<file path="config.mk">
export PLATFORM = ihp-sg13g2
export DESIGN_NAME = fetch_queue
export DESIGN_NICKNAME = d
export VERILOG_FILES = /design/src/rtl/fetch_queue.sv
export SDC_FILE = /design/constraint.sdc
export NUM_CORES = 1
export LEC_CHECK = 0
export ABC_AREA = 1
export BUFFER_PORTS_ARGS = -buffer_cell sg13g2_buf_2
export CAP_MARGIN = 20
export CELL_PAD_IN_SITES_DETAIL_PLACEMENT = 0
export CELL_PAD_IN_SITES_GLOBAL_PLACEMENT = 2
export CORE_UTILIZATION = 43
export DETAILED_ROUTE_END_ITERATION = 8
export GPL_ROUTABILITY_DRIVEN = 0
export PLACE_DENSITY = 0.94
export SLEW_MARGIN = 20
export SYNTH_ARGS = -nofsm -noshare
export SYNTH_HDL_FRONTEND = slang
export SYNTH_SLANG_ARGS = --single-unit
export TNS_END_PERCENT = 50
</file>
<file path="constraint.sdc">
create_clock -name clk -period 2.7 [get_ports clk]
set_clock_uncertainty 0.1 [all_clocks]
set_input_delay 0.405 -clock clk [delete_from_list [all_inputs] [get_ports clk]]
set_output_delay 0.405 -clock clk [all_outputs]
set_load 0.05 [all_outputs]
</file>
<file path="src/rtl/fetch_queue.sv">
// fetch_queue: decoupling FIFO between fetch and decode.
// Holds {pc, pc+4, inst, prediction, trap packet} per entry and presents the
// oldest entry to decode. A fetch-side trap locks further enqueues until the
// redirect flush that the trap will eventually cause.

package fetch_queue_pkg;
  typedef logic [31:0] inst_t;

  typedef struct packed {
    logic        valid;
    logic [3:0]  cause;
    logic [31:0] tval;
  } trap_req_t;

  localparam logic [3:0] CAUSE_INST_MISALIGNED    = 4'd0;
  localparam logic [3:0] CAUSE_INST_ACCESS_FAULT  = 4'd1;
  localparam logic [3:0] CAUSE_ILLEGAL_INST       = 4'd2;
endpackage

module fetch_queue
  import fetch_queue_pkg::*;
#(
  parameter int DEPTH = 4,
  parameter int CNT_W = $clog2(DEPTH) + 1
) (
  input  logic             clk,
  input  logic             start,
  input  logic             enq_valid,
  output logic             enq_ready,
  input  logic [31:0]      pc_f,
  input  logic [31:0]      pcplus4_f,
  input  inst_t            inst_f,
  input  logic             pred_taken_f,
  input  trap_req_t        trap_req_f,
  input  logic             flush,
  output logic             deq_valid,
  input  logic             deq_ready,
  output logic [31:0]      pc_d,
  output logic [31:0]      pcplus4_d,
  output inst_t            inst_d,
  output logic             pred_taken_d,
  output trap_req_t        trap_req_d,
  output logic [CNT_W-1:0] count
);

  localparam int PTR_W = $clog2(DEPTH);
  localparam logic [CNT_W-1:0] FULL_CNT = CNT_W'(DEPTH);

  typedef struct packed {
    logic [31:0] pc;
    logic [31:0] pcplus4;
    inst_t       inst;
    logic        pred_taken;
    trap_req_t   trap_req;
  } entry_t;

  entry_t           entry_mem [DEPTH];
  entry_t           head_entry;

  logic [PTR_W-1:0] head_reg, head_next;
  logic [PTR_W-1:0] tail_reg, tail_next;
  logic [CNT_W-1:0] count_reg, count_next;
  logic             trap_lock_reg, trap_lock_next;
  logic             do_enq, do_deq;

  // Handshake decode: both ready/valid come only from registered state.
  always_comb begin
    enq_ready = start & ~trap_lock_reg & (count_reg != FULL_CNT);
    deq_valid = (count_reg != '0);
    do_enq    = enq_valid & enq_ready & ~flush;
    do_deq    = deq_valid & deq_ready & ~flush;
  end

  // Next-state for pointers, occupancy and trap lock; flush overrides all.
  always_comb begin
    head_next      = head_reg;
    tail_next      = tail_reg;
    count_next     = count_reg;
    trap_lock_next = trap_lock_reg;
    if (flush) begin
      head_next      = '0;
      tail_next      = '0;
      count_next     = '0;
      trap_lock_next = 1'b0;
    end else begin
      if (do_enq) tail_next = tail_reg + PTR_W'(1);
      if (do_deq) head_next = head_reg + PTR_W'(1);
      case ({do_enq, do_deq})
        2'b10:   count_next = count_reg + CNT_W'(1);
        2'b01:   count_next = count_reg - CNT_W'(1);
        default: count_next = count_reg;
      endcase
      if (do_enq && trap_req_f.valid) trap_lock_next = 1'b1;
    end
  end

  // Control state register; start low empties the queue immediately.
  always_ff @(posedge clk or negedge start) begin
    if (!start) begin
      head_reg      <= '0;
      tail_reg      <= '0;
      count_reg     <= '0;
      trap_lock_reg <= 1'b0;
    end else begin
      head_reg      <= head_next;
      tail_reg      <= tail_next;
      count_reg     <= count_next;
      trap_lock_reg <= trap_lock_next;
    end
  end

  // Entry storage: written at tail on enqueue, never cleared.
  always_ff @(posedge clk) begin
    if (do_enq) begin
      entry_mem[tail_reg] <= '{pc:         pc_f,
                               pcplus4:    pcplus4_f,
                               inst:       inst_f,
                               pred_taken: pred_taken_f,
                               trap_req:   trap_req_f};
    end
  end

  // Head read is combinational (no bypass); outputs read zero when empty.
  always_comb begin
    head_entry = deq_valid ? entry_mem[head_reg] : '0;
    pc_d         = head_entry.pc;
    pcplus4_d    = head_entry.pcplus4;
    inst_d       = head_entry.inst;
    pred_taken_d = head_entry.pred_taken;
    trap_req_d   = head_entry.trap_req;
    count        = count_reg;
  end

endmodule

</file>
==> results of run 1 <==
==> cell families after synthesis <==
family	Yosys count
compound gates	948
buf+inv	508
xor+xnor	1
flops	544
other cells	1
simple gates	970
==> per-layer routing <==
metal / vias up / track usage / share of wire
Metal1: 11700 / - / -
Metal2: 9308 / 0.197 / 0.52
Metal3: 155 / 0.149 / 0.47
Metal4: 0 / 0 / 0.0077
Metal5: - / 0 / 0
==> cell usage in the layout, fill, tap and decap left out, drive strengths merged, types with 141 or more instances in the layout <==
cell type  netlist  final
nand2          549    549
inv            280    280
buf            228    749
dfrbpq         544    544
a21oi          272    272
tiehi            1    536
nand3          141    141
nand2b         268    268
o21ai          676    676
==> metrics by stage <==
stage	setup WS, ns	instances
final	0.259	4028
after CTS	0.118	4028
after floorplan	0.974	3507
after detailed placement	0.446	3931
after global routing	0.00810	4028
after global placement	0.496	3930
==> worst max-delay path, stage by stage (launching register included) <==
cell and delay (ns):
dfrbpq_1 0.23, nor3_2 0.32, buf_2 0.25, buf_1 0.13, buf_1 0.21, buf_1 0.22, a21oi_1 0.08, buf_2 0.15
==> worst paths after layout <==
path	from	end	slack, ns	cells after the start
max	count[0]	inst_d[11]	0.26	7
min	flush	head_reg[1]	0.12	2
max reg2reg	count[0]	entry_mem[1][110]	0.70	9
min reg2reg	entry_mem[1][32]	entry_mem[1][32]	0.18	2
max in group asynchronous	start	head_reg[0]	2.02	2
min in group asynchronous	start	count[1]	0.45	2
==> power breakdown <==
| group | switching (mW) | internal (mW) | total [mW] |
|---|---|---|---|
| clock | 2.52 | 5.21 | 7.74 |
| sequential | 0.617 | 13.4 | 14.0 |
| combinational | 4.54 | 2.32 | 6.86 |
==> what timing repair did <==
action | CTS | global route
gates resized for setup | 0 | 0
hold buffers | 0 | 0
setup endpoints to repair | 0 | 2
==> layout make-up <==
type	count	area [sq um]
Timing Repair Buffer	652	5420
Inverter	280	1530
Tie cell	536	3890
Fill cell	6766	55900
Multi-Input combinational cell	1919	16900
Clock buffer	97	4400
Sequential cell	544	26600
==> results.md, run 1 <==
- Post-synthesis simple-gate area fraction: 0.165
- Clk buf depth: 3
- Maxcap violations: 0
- Endpoints failing setup: 0
- Most common cell in the netlist: o21ai_1
- Area Overhead vs Synth: 17.4%
- Fraction of synthesized area in multiplexers: 0
- CTS tree: done
- CP Launch Type: register
- Final Hold Vio Count: 0
- Setup TNS: 0 ns
- First-pass GRT wire length: approximately 150 mm
- Kind of critical path: register to primary output
- Fmax achieved: between 400 and 500 MHz
- Final core utilization: 0.513
- Clk sink count: ~540
- CTS buffer count: 85
- Avg Cell Area, Syn: 16.9 sq um
- Row count: 89
- Netlist Area Pre-Place: 0.0501 sq mm
- CP Capture Type: primary output
- Yosys Warn Count: 1
- Complex-gate fraction of the synthesized area: 0.172
- Global route overflow: 0
- Crit share post-route: 0.904
- Tap Cells: 0
- Synth cell types: 24
- Max-fanout violation count: 1
- Routed wl Metal4: approximately 730 um
- Post-Synthesis Cells: 2972
- Number of flip-flops in the largest register: 536
- I/O pins: 278
- Fraction of layout cells with a size suffix above 1: 0.136
- Final ANT Viol Nets: 0
- Critical Path AT: about 1.9 ns
- Pwr per Cell Area: between 400 and 500 mW/mm^2
- Hold Path Class: input port to register
- Yosys top cell area share: 0.532
- Largest cells by area after synthesis: dfrbpq_1 53%, o21ai_1 12%, buf_16 6.5%
- Residual DRC: 0
- Vias in the first global route: between 20k and 25k
- Synthesized flop and latch total: ~540
- CTS clk-pin slew, worst paths: around 0.020 ns
- Final hold slack: 0.122 ns
- GRT Total Usage: 0.0854
- Slew margin rel.: 0.799
- Routed Wire Length: 94.0 mm
- Post-synth top area cell: dfrbpq_1
- Die height: 376 um
- Ant diodes: 0
- 1st-pass router iterations: 4
- Wirelength per Cell: between 20 and 25 um
- Hpwl dp: around 73 mm
- Run status: finished with violations
- Clock latency on the worst-skew pair: approximately 0.34 ns
- Peak supply drop: roughly 0.04 V
- Final nets: just over 4k
- Starting density of the core: 0.437
- CTS root buf: buf_16
- Port bufs: between 200 and 300
- Failing checks: fanout limit
- Initial antenna violation count: 0
- Post-synthesis sequential area ratio: 0.532
- Vias per inst: 5.26
- 1st-iter DRT viols: just over 800
- WL Metal3: 44.4 mm
- Leak pwr: roughly 3800 nW
- Post-CTS Setup Bufs: 0
- Main combinational cell family by area after synthesis: compound AO/OA/AOI/OAI gates
- Max-slew violations: 0
- Worst Path Required: 2.19 ns
- Largest net degree at the start of global routing: 17
- Shortest period the worst path allows: 2.44 ns
- Placed cell areas: 0.0544 sq mm
- Metal2 wire length: 48.9 mm
- Core area: ~0.11 sq mm
- RSZ-0062 raised after global routing: false
- Max FO, Critical Path: 8
- XOR/XNOR Fraction of Synth Area: 0.000290
- Die width: around 380 um
- Vias: about 21k
- Predominant post-synthesis flop cell: dfrbpq_1
- Worst Max-Slew Pin Slew: 0.503 ns
- CTS H-tree depth: 4
- Total power: 28.6 mW
- Die area: approximately 0.14 sq mm
- Commonest cells in the netlist: 676 x o21ai_1, 544 x dfrbpq_1, 420 x nand2_1
- Finished Cell Area: 0.0588 sq mm
Power figures use the tool's default switching activity.
==> run 2, diff against run 1 <==
--- a/config.mk
+++ b/config.mk
@@ -13,7 +13,7 @@
 export CORE_UTILIZATION = 43
 export DETAILED_ROUTE_END_ITERATION = 8
 export GPL_ROUTABILITY_DRIVEN = 0
-export PLACE_DENSITY = 0.94
+export PLACE_DENSITY_LB_ADDON = 0.1
 export SLEW_MARGIN = 20
 export SYNTH_ARGS = -nofsm -noshare
 export SYNTH_HDL_FRONTEND = slang
==> run 2 against run 1 <==
Net effect:
- the run still ends with fanout limit unresolved
- count of clock-buffer cells in the layout did not move
- first-iteration DRC count rose by 16%
- largest power group unchanged
- die area stayed put
- final area is 0.16% lower
- core utilization is 0.081 points lower
==> results.md, run 2 (synthesis gave the netlist of run 1 again) <==
- Hold Path Class: input port to register
- Clk sink count: between 500 and 600
- Max FO, Critical Path: 8
- CP Launch Point: head_reg[0]
- # fillers: 6766
- I/O pins: ~280
- Area Overhead vs Synth: 17.2%
- Clk buf depth: 3
- Die area: between 0.1 and 0.15 sq mm
- Core area: 0.115 sq mm
- Global route overflow: 0
- Largest net degree at the start of global routing: 17
- Maxcap violations: 0
- CTS buffer count: 85
- Final hold slack: approximately 0.14 ns
- RSZ-0062 raised after global routing: false
- Vias per inst: about 5.4
- Post-CTS Setup Bufs: 0
- Residual DRC: 0
- Worst Max-Slew Pin Slew: around 0.53 ns
- Final ANT Viol Nets: 0
- Top cell by count, worst path: buf_1
- Row count: between 80 and 90
- Peak supply drop: between 0.01 and 0.015 V
- CTS H-tree depth: 4
- Commonest non-fill, non-tap cells in the layout: 676 x o21ai_1, 544 x dfrbpq_1, 536 x tiehi
- Slowest-stage cell, CP: dfrbpq_1
- Final Hold Vio Count: 0
- Commonest non-fill, non-tap cell in the layout: o21ai_1
- Clock latency on the worst-skew pair: ~0.34 ns
- Die height: between 300 and 400 um
- Final nets: roughly 4.1k
- Worst R2R Start: count[0]
- Vias: approximately 22k
- Initial antenna violation count: 0
- Failing checks: fanout limit
- Max-slew violations: 0
- CP bufs+invs: 6
- Endpoints failing setup: 0
- GRT Total Usage: 0.0905
- Setup TNS: 0 ns
- Shortest period the worst path allows: between 2 and 2.5 ns
- Worst Path Required: ~2.2 ns
- Fmax achieved: roughly 400 MHz
- CTS root buf: buf_16
- Crit share post-route: 0.900
- Leak pwr: 3790 nW
- R2R Setup Slk: 0.80 ns
- 1st-iter DRT viols: ~960
- Slew margin rel.: 0.788
- CP max stage delay: 0.26 ns
- Wirelength per Cell: between 20 and 25 um
- Run status: finished with violations
- Fraction of layout cells with a size suffix above 1: 0.138
- Hpwl dp: approximately 80 mm
- Die width: between 300 and 400 um
- Number of flip-flops in the largest register: approximately 540
- Pwr per Cell Area: around 490 mW/mm^2
- First-pass GRT wire length: roughly 150 mm
- Delay-heaviest family, CP: buffers and inverters
- CP Capture Type: primary output
- Kind of critical path: register to primary output
- Vias in the first global route: ~23k
- CTS tree: done
- Ant diodes: 0
- Worst hold start: flush
- CP Launch Type: register
- Tap Cells: 0
- Fin cells: about 4k
- Crit path cell chain: buf_1 > buf_1 > buf_1 > buf_1 > buf_1 > nand2b_1 > nand3_1 > a21oi_1 > buf_2
- 1st-pass router iterations: 5
- Max-fanout violation count: 1
- CTS clk-pin slew, worst paths: roughly 0.02 ns
- Port bufs: between 200 and 300
- Critical Path AT: 1.93 ns
- Starting density of the core: 0.437
- Dpl cells: approximately 4k
- Routed Wire Length: approximately 100 mm
run 2: changes by cell type in the layout (fill, tap and decap cells not counted):
cell	delta
buf_4	+4
buf_8	-1
buf_2	+1
inv_1	-1
buf_1	-19
inv_2	+1
run 2: final timing paths:
kind | endpoint | depth (start not counted)
min in group asynchronous | count[0] | 2
min reg2reg | entry_mem[0][69] | 2
max reg2reg | entry_mem[1][99] | 9
min | head_reg[1] | 2
max | inst_d[15] | 9
max in group asynchronous | head_reg[1] | 2
run 2: where the power goes:
part	switching [mW]	internal, mW	total (mW)
Clock	2.55	5.21	7.76
Sequential	0.630	13.4	14.0
Combinational	4.60	2.33	6.93
Total	7.78	20.9	28.7
run 2: stage by stage:
step                power [mW]   util  setup WS [ns]  instance area, sq um
floorplan                 18.9      -          0.974                 54000
global placement          21.1  0.474          0.582                 54300
detailed placement        21.1  0.474          0.538                 54300
CTS                       28.9  0.512          0.135                 58700
global route              30.0  0.512        0.00490                 58700
finish                    28.7  0.512          0.270                 58700
run 2: metal layers:
layer / track usage / vias up / wire [um]
Metal4: 0.000592 / 0 / 1720
Metal2: 0.215 / 9769 / 52800
Metal5: 0 / - / 0
Metal3: 0.152 / 242 / 45300
Metal1: - / 11700 / -
run 2: final cells by class:
cell class	instances	area [sq um]	area share
clock buffer	97	4400	0.0750
inverter	280	1530	0.0261
multi-input combinational	1919	16900	0.288
sequential	544	26600	0.454
tie	536	3890	0.0663
timing repair buffer	637	5330	0.0907
run 2: what timing repair did:
item	4_1_cts	5_1_grt
endpoints found under the setup margin	0	4
hold buffers	0	0
endpoints found under the hold margin	0	0
gates resized for setup	0	2
==> run 3, diff against run 2 <==
--- a/config.mk
+++ b/config.mk
@@ -13,7 +13,8 @@
 export CORE_UTILIZATION = 43
 export DETAILED_ROUTE_END_ITERATION = 8
 export GPL_ROUTABILITY_DRIVEN = 0
-export PLACE_DENSITY_LB_ADDON = 0.1
+export GPL_TIMING_DRIVEN = 0
+export PLACE_DENSITY_LB_ADDON = 0.08
 export SLEW_MARGIN = 20
 export SYNTH_ARGS = -nofsm -noshare
 export SYNTH_HDL_FRONTEND = slang
==> run 3 against run 2 <==
Net effect:
- the run still ends with fanout limit unresolved
- global-route usage rose by 2.5 points
- maximum frequency fell by 5.1%
- sequential share of layout area fell by 3.1 points
==> results.md, run 3 (synthesis gave the netlist of run 1 again) <==
- Max-slew violations: 0
- Hpwl dp: between 90 and 100 mm
- Initial antenna violation count: 1
- Vias in the first global route: 23.6k
- Dpl cells: roughly 4.0k
- 1st-iter DRT viols: between 1k and 1.5k
- Clk buf depth: 3
- Slew margin rel.: 0.813
- Number of flip-flops in the largest register: between 500 and 600
- Clock latency on the worst-skew pair: around 0.34 ns
- R2R Setup Slk: 0.29 ns
- Total power: 29.5 mW
- Residual DRC: 0
- R2R cell count: 14
- Commonest non-fill, non-tap cells in the layout: 676 x o21ai_1, 544 x dfrbpq_1, 536 x tiehi
- Leak pwr: roughly 3600 nW
- Die area: 0.142 sq mm
- Placed cell areas: 0.0581 sq mm
- Fin cells: just over 4k
- Area Overhead vs Synth: 25.7%
- Commonest non-fill, non-tap cell in the layout: o21ai_1
- Vias: about 23k
- Max FO, Critical Path: 8
- I/O pins: 278
- Kind of critical path: input port to register
- Pwr per Cell Area: around 470 mW/mm^2
- Critical Path AT: between 2 and 3 ns
- Final hold slack: ~0.11 ns
- Worst Max-Slew Pin Slew: around 0.47 ns
- CP Capture Type: register
- Gr busiest metal: Metal2
- CTS clk-pin slew, worst paths: 0.03 ns
- Routed Wire Length: between 100 and 150 mm
- CTS tree: done
- CTS root buf: buf_16
- Peak supply drop: 0.0155 V
- Final ANT Viol Nets: 0
- RR Endpoint: entry_mem[2][121]
- CTS buffer count: 85
- Crit share post-route: 0.949
- Global route overflow: 0
- Tap Cells: 0
- Worst R2R Start: count[0]
- CTS H-tree depth: 4
- Run status: finished with violations
- Post-CTS Setup Bufs: 0
- Fraction of layout cells with a size suffix above 1: 0.176
- Global routing Metal2 resource utilization: 0.283
- Finished Cell Area: between 0.06 and 0.07 sq mm
- Setup TNS: 0 ns
- Shortest period the worst path allows: roughly 2.6 ns
- Wirelength per Cell: between 30 and 40 um
- Final Hold Vio Count: 0
- Core area: 0.115 sq mm
- Fmax achieved: just under 400 MHz
- Hold Crit Endpoint: head_reg[1]
- Vias per inst: ~5.6
- CP Launch Type: input port
- Max-fanout violation count: 2
- GRT Total Usage: 0.115
- Maxcap violations: 0
- Min setup slack post-route: about 0.14 ns
- Row count: ~90
- Post-place setup slack: -0.695 ns
- Final core utilization: 0.549
- Final nets: ~4.2k
- Metal4 usage: 0.00201
- Endpoints failing setup: 0
- Die height: between 300 and 400 um
- Number of cells on the worst hold path: 2
- Largest net degree at the start of global routing: 17
- Worst hold start: flush
- Clk sink count: 544
- Port bufs: between 200 and 300
- Hold Path Class: input port to register
- Worst Path Required: 2.81 ns
- 1st-pass router iterations: 5
- Die width: between 300 and 400 um
- Starting density of the core: 0.437
- Failing checks: fanout limit
- First-pass GRT wire length: roughly 190 mm
- Metal3 Track Usage GR: 0.185
- RSZ-0062 raised after global routing: true
## run 3: changes by cell type in the layout (fill, tap and decap cells not counted), sizes merged
cell and change:
buf +88, antennanp +1
## run 3: final cells by class
class / count / area (sq um)
antenna: 1 / 5.44
buffer: 228 / 5010
clock buffer: 97 / 4400
fill: 6538 / 51700
inverter: 280 / 1530
multi-input combinational: 1919 / 17000
sequential: 544 / 26600
tie: 536 / 3890
timing repair buffer: 497 / 4460
## run 3: power by group
group / internal [mW] / switching, mW
logic: 2.66 / 5.08
registers: 13.4 / 0.574
clock network: 5.21 / 2.60
total: 21.3 / 8.25
## run 3: worst max path at each step
stage | end | slack [ns] | cells past startpoint | start
after detailed placement | entry_mem[2][66] | -0.69 | 15 | start
after floorplan | pc_d[13] | 0.97 | 6 | count[0]
after CTS | pcplus4_d[18] | 0.0001 | 13 | head_reg[0]
final | entry_mem[2][121] | 0.14 | 15 | start
after global placement | trap_req_d[11] | 0.41 | 7 | head_reg[1]
after global routing | trap_req_d[5] | -0.01 | 11 | head_reg[0]
## run 3: layer usage
metal / wire length (um) / up-vias
Metal1: - / 11900
Metal2: 67300 / 10600
Metal3: 56600 / 431
Metal4: 3300 / 4
Metal5: 20 / -
## run 3: worst max-delay path: stages
cell and delay (ns):
buf_2 0.08, buf_1 0.24, inv_1 0.09, nor2_2 0.08, nand4_1 0.27, inv_4 0.08, nand3_1 0.10, buf_4 0.12
buf_2 0.21, buf_16 0.14, buf_2 0.32, buf_16 0.17, buf_1 0.24, nand2_2 0.06, o21ai_1 0.06
## run 3: what timing repair did
item / CTS / global route
resized for setup: 81 / 36
hold buffers: 0 / 0
endpoints found under the setup margin: 420 / 245
pin swaps: 0 / 2
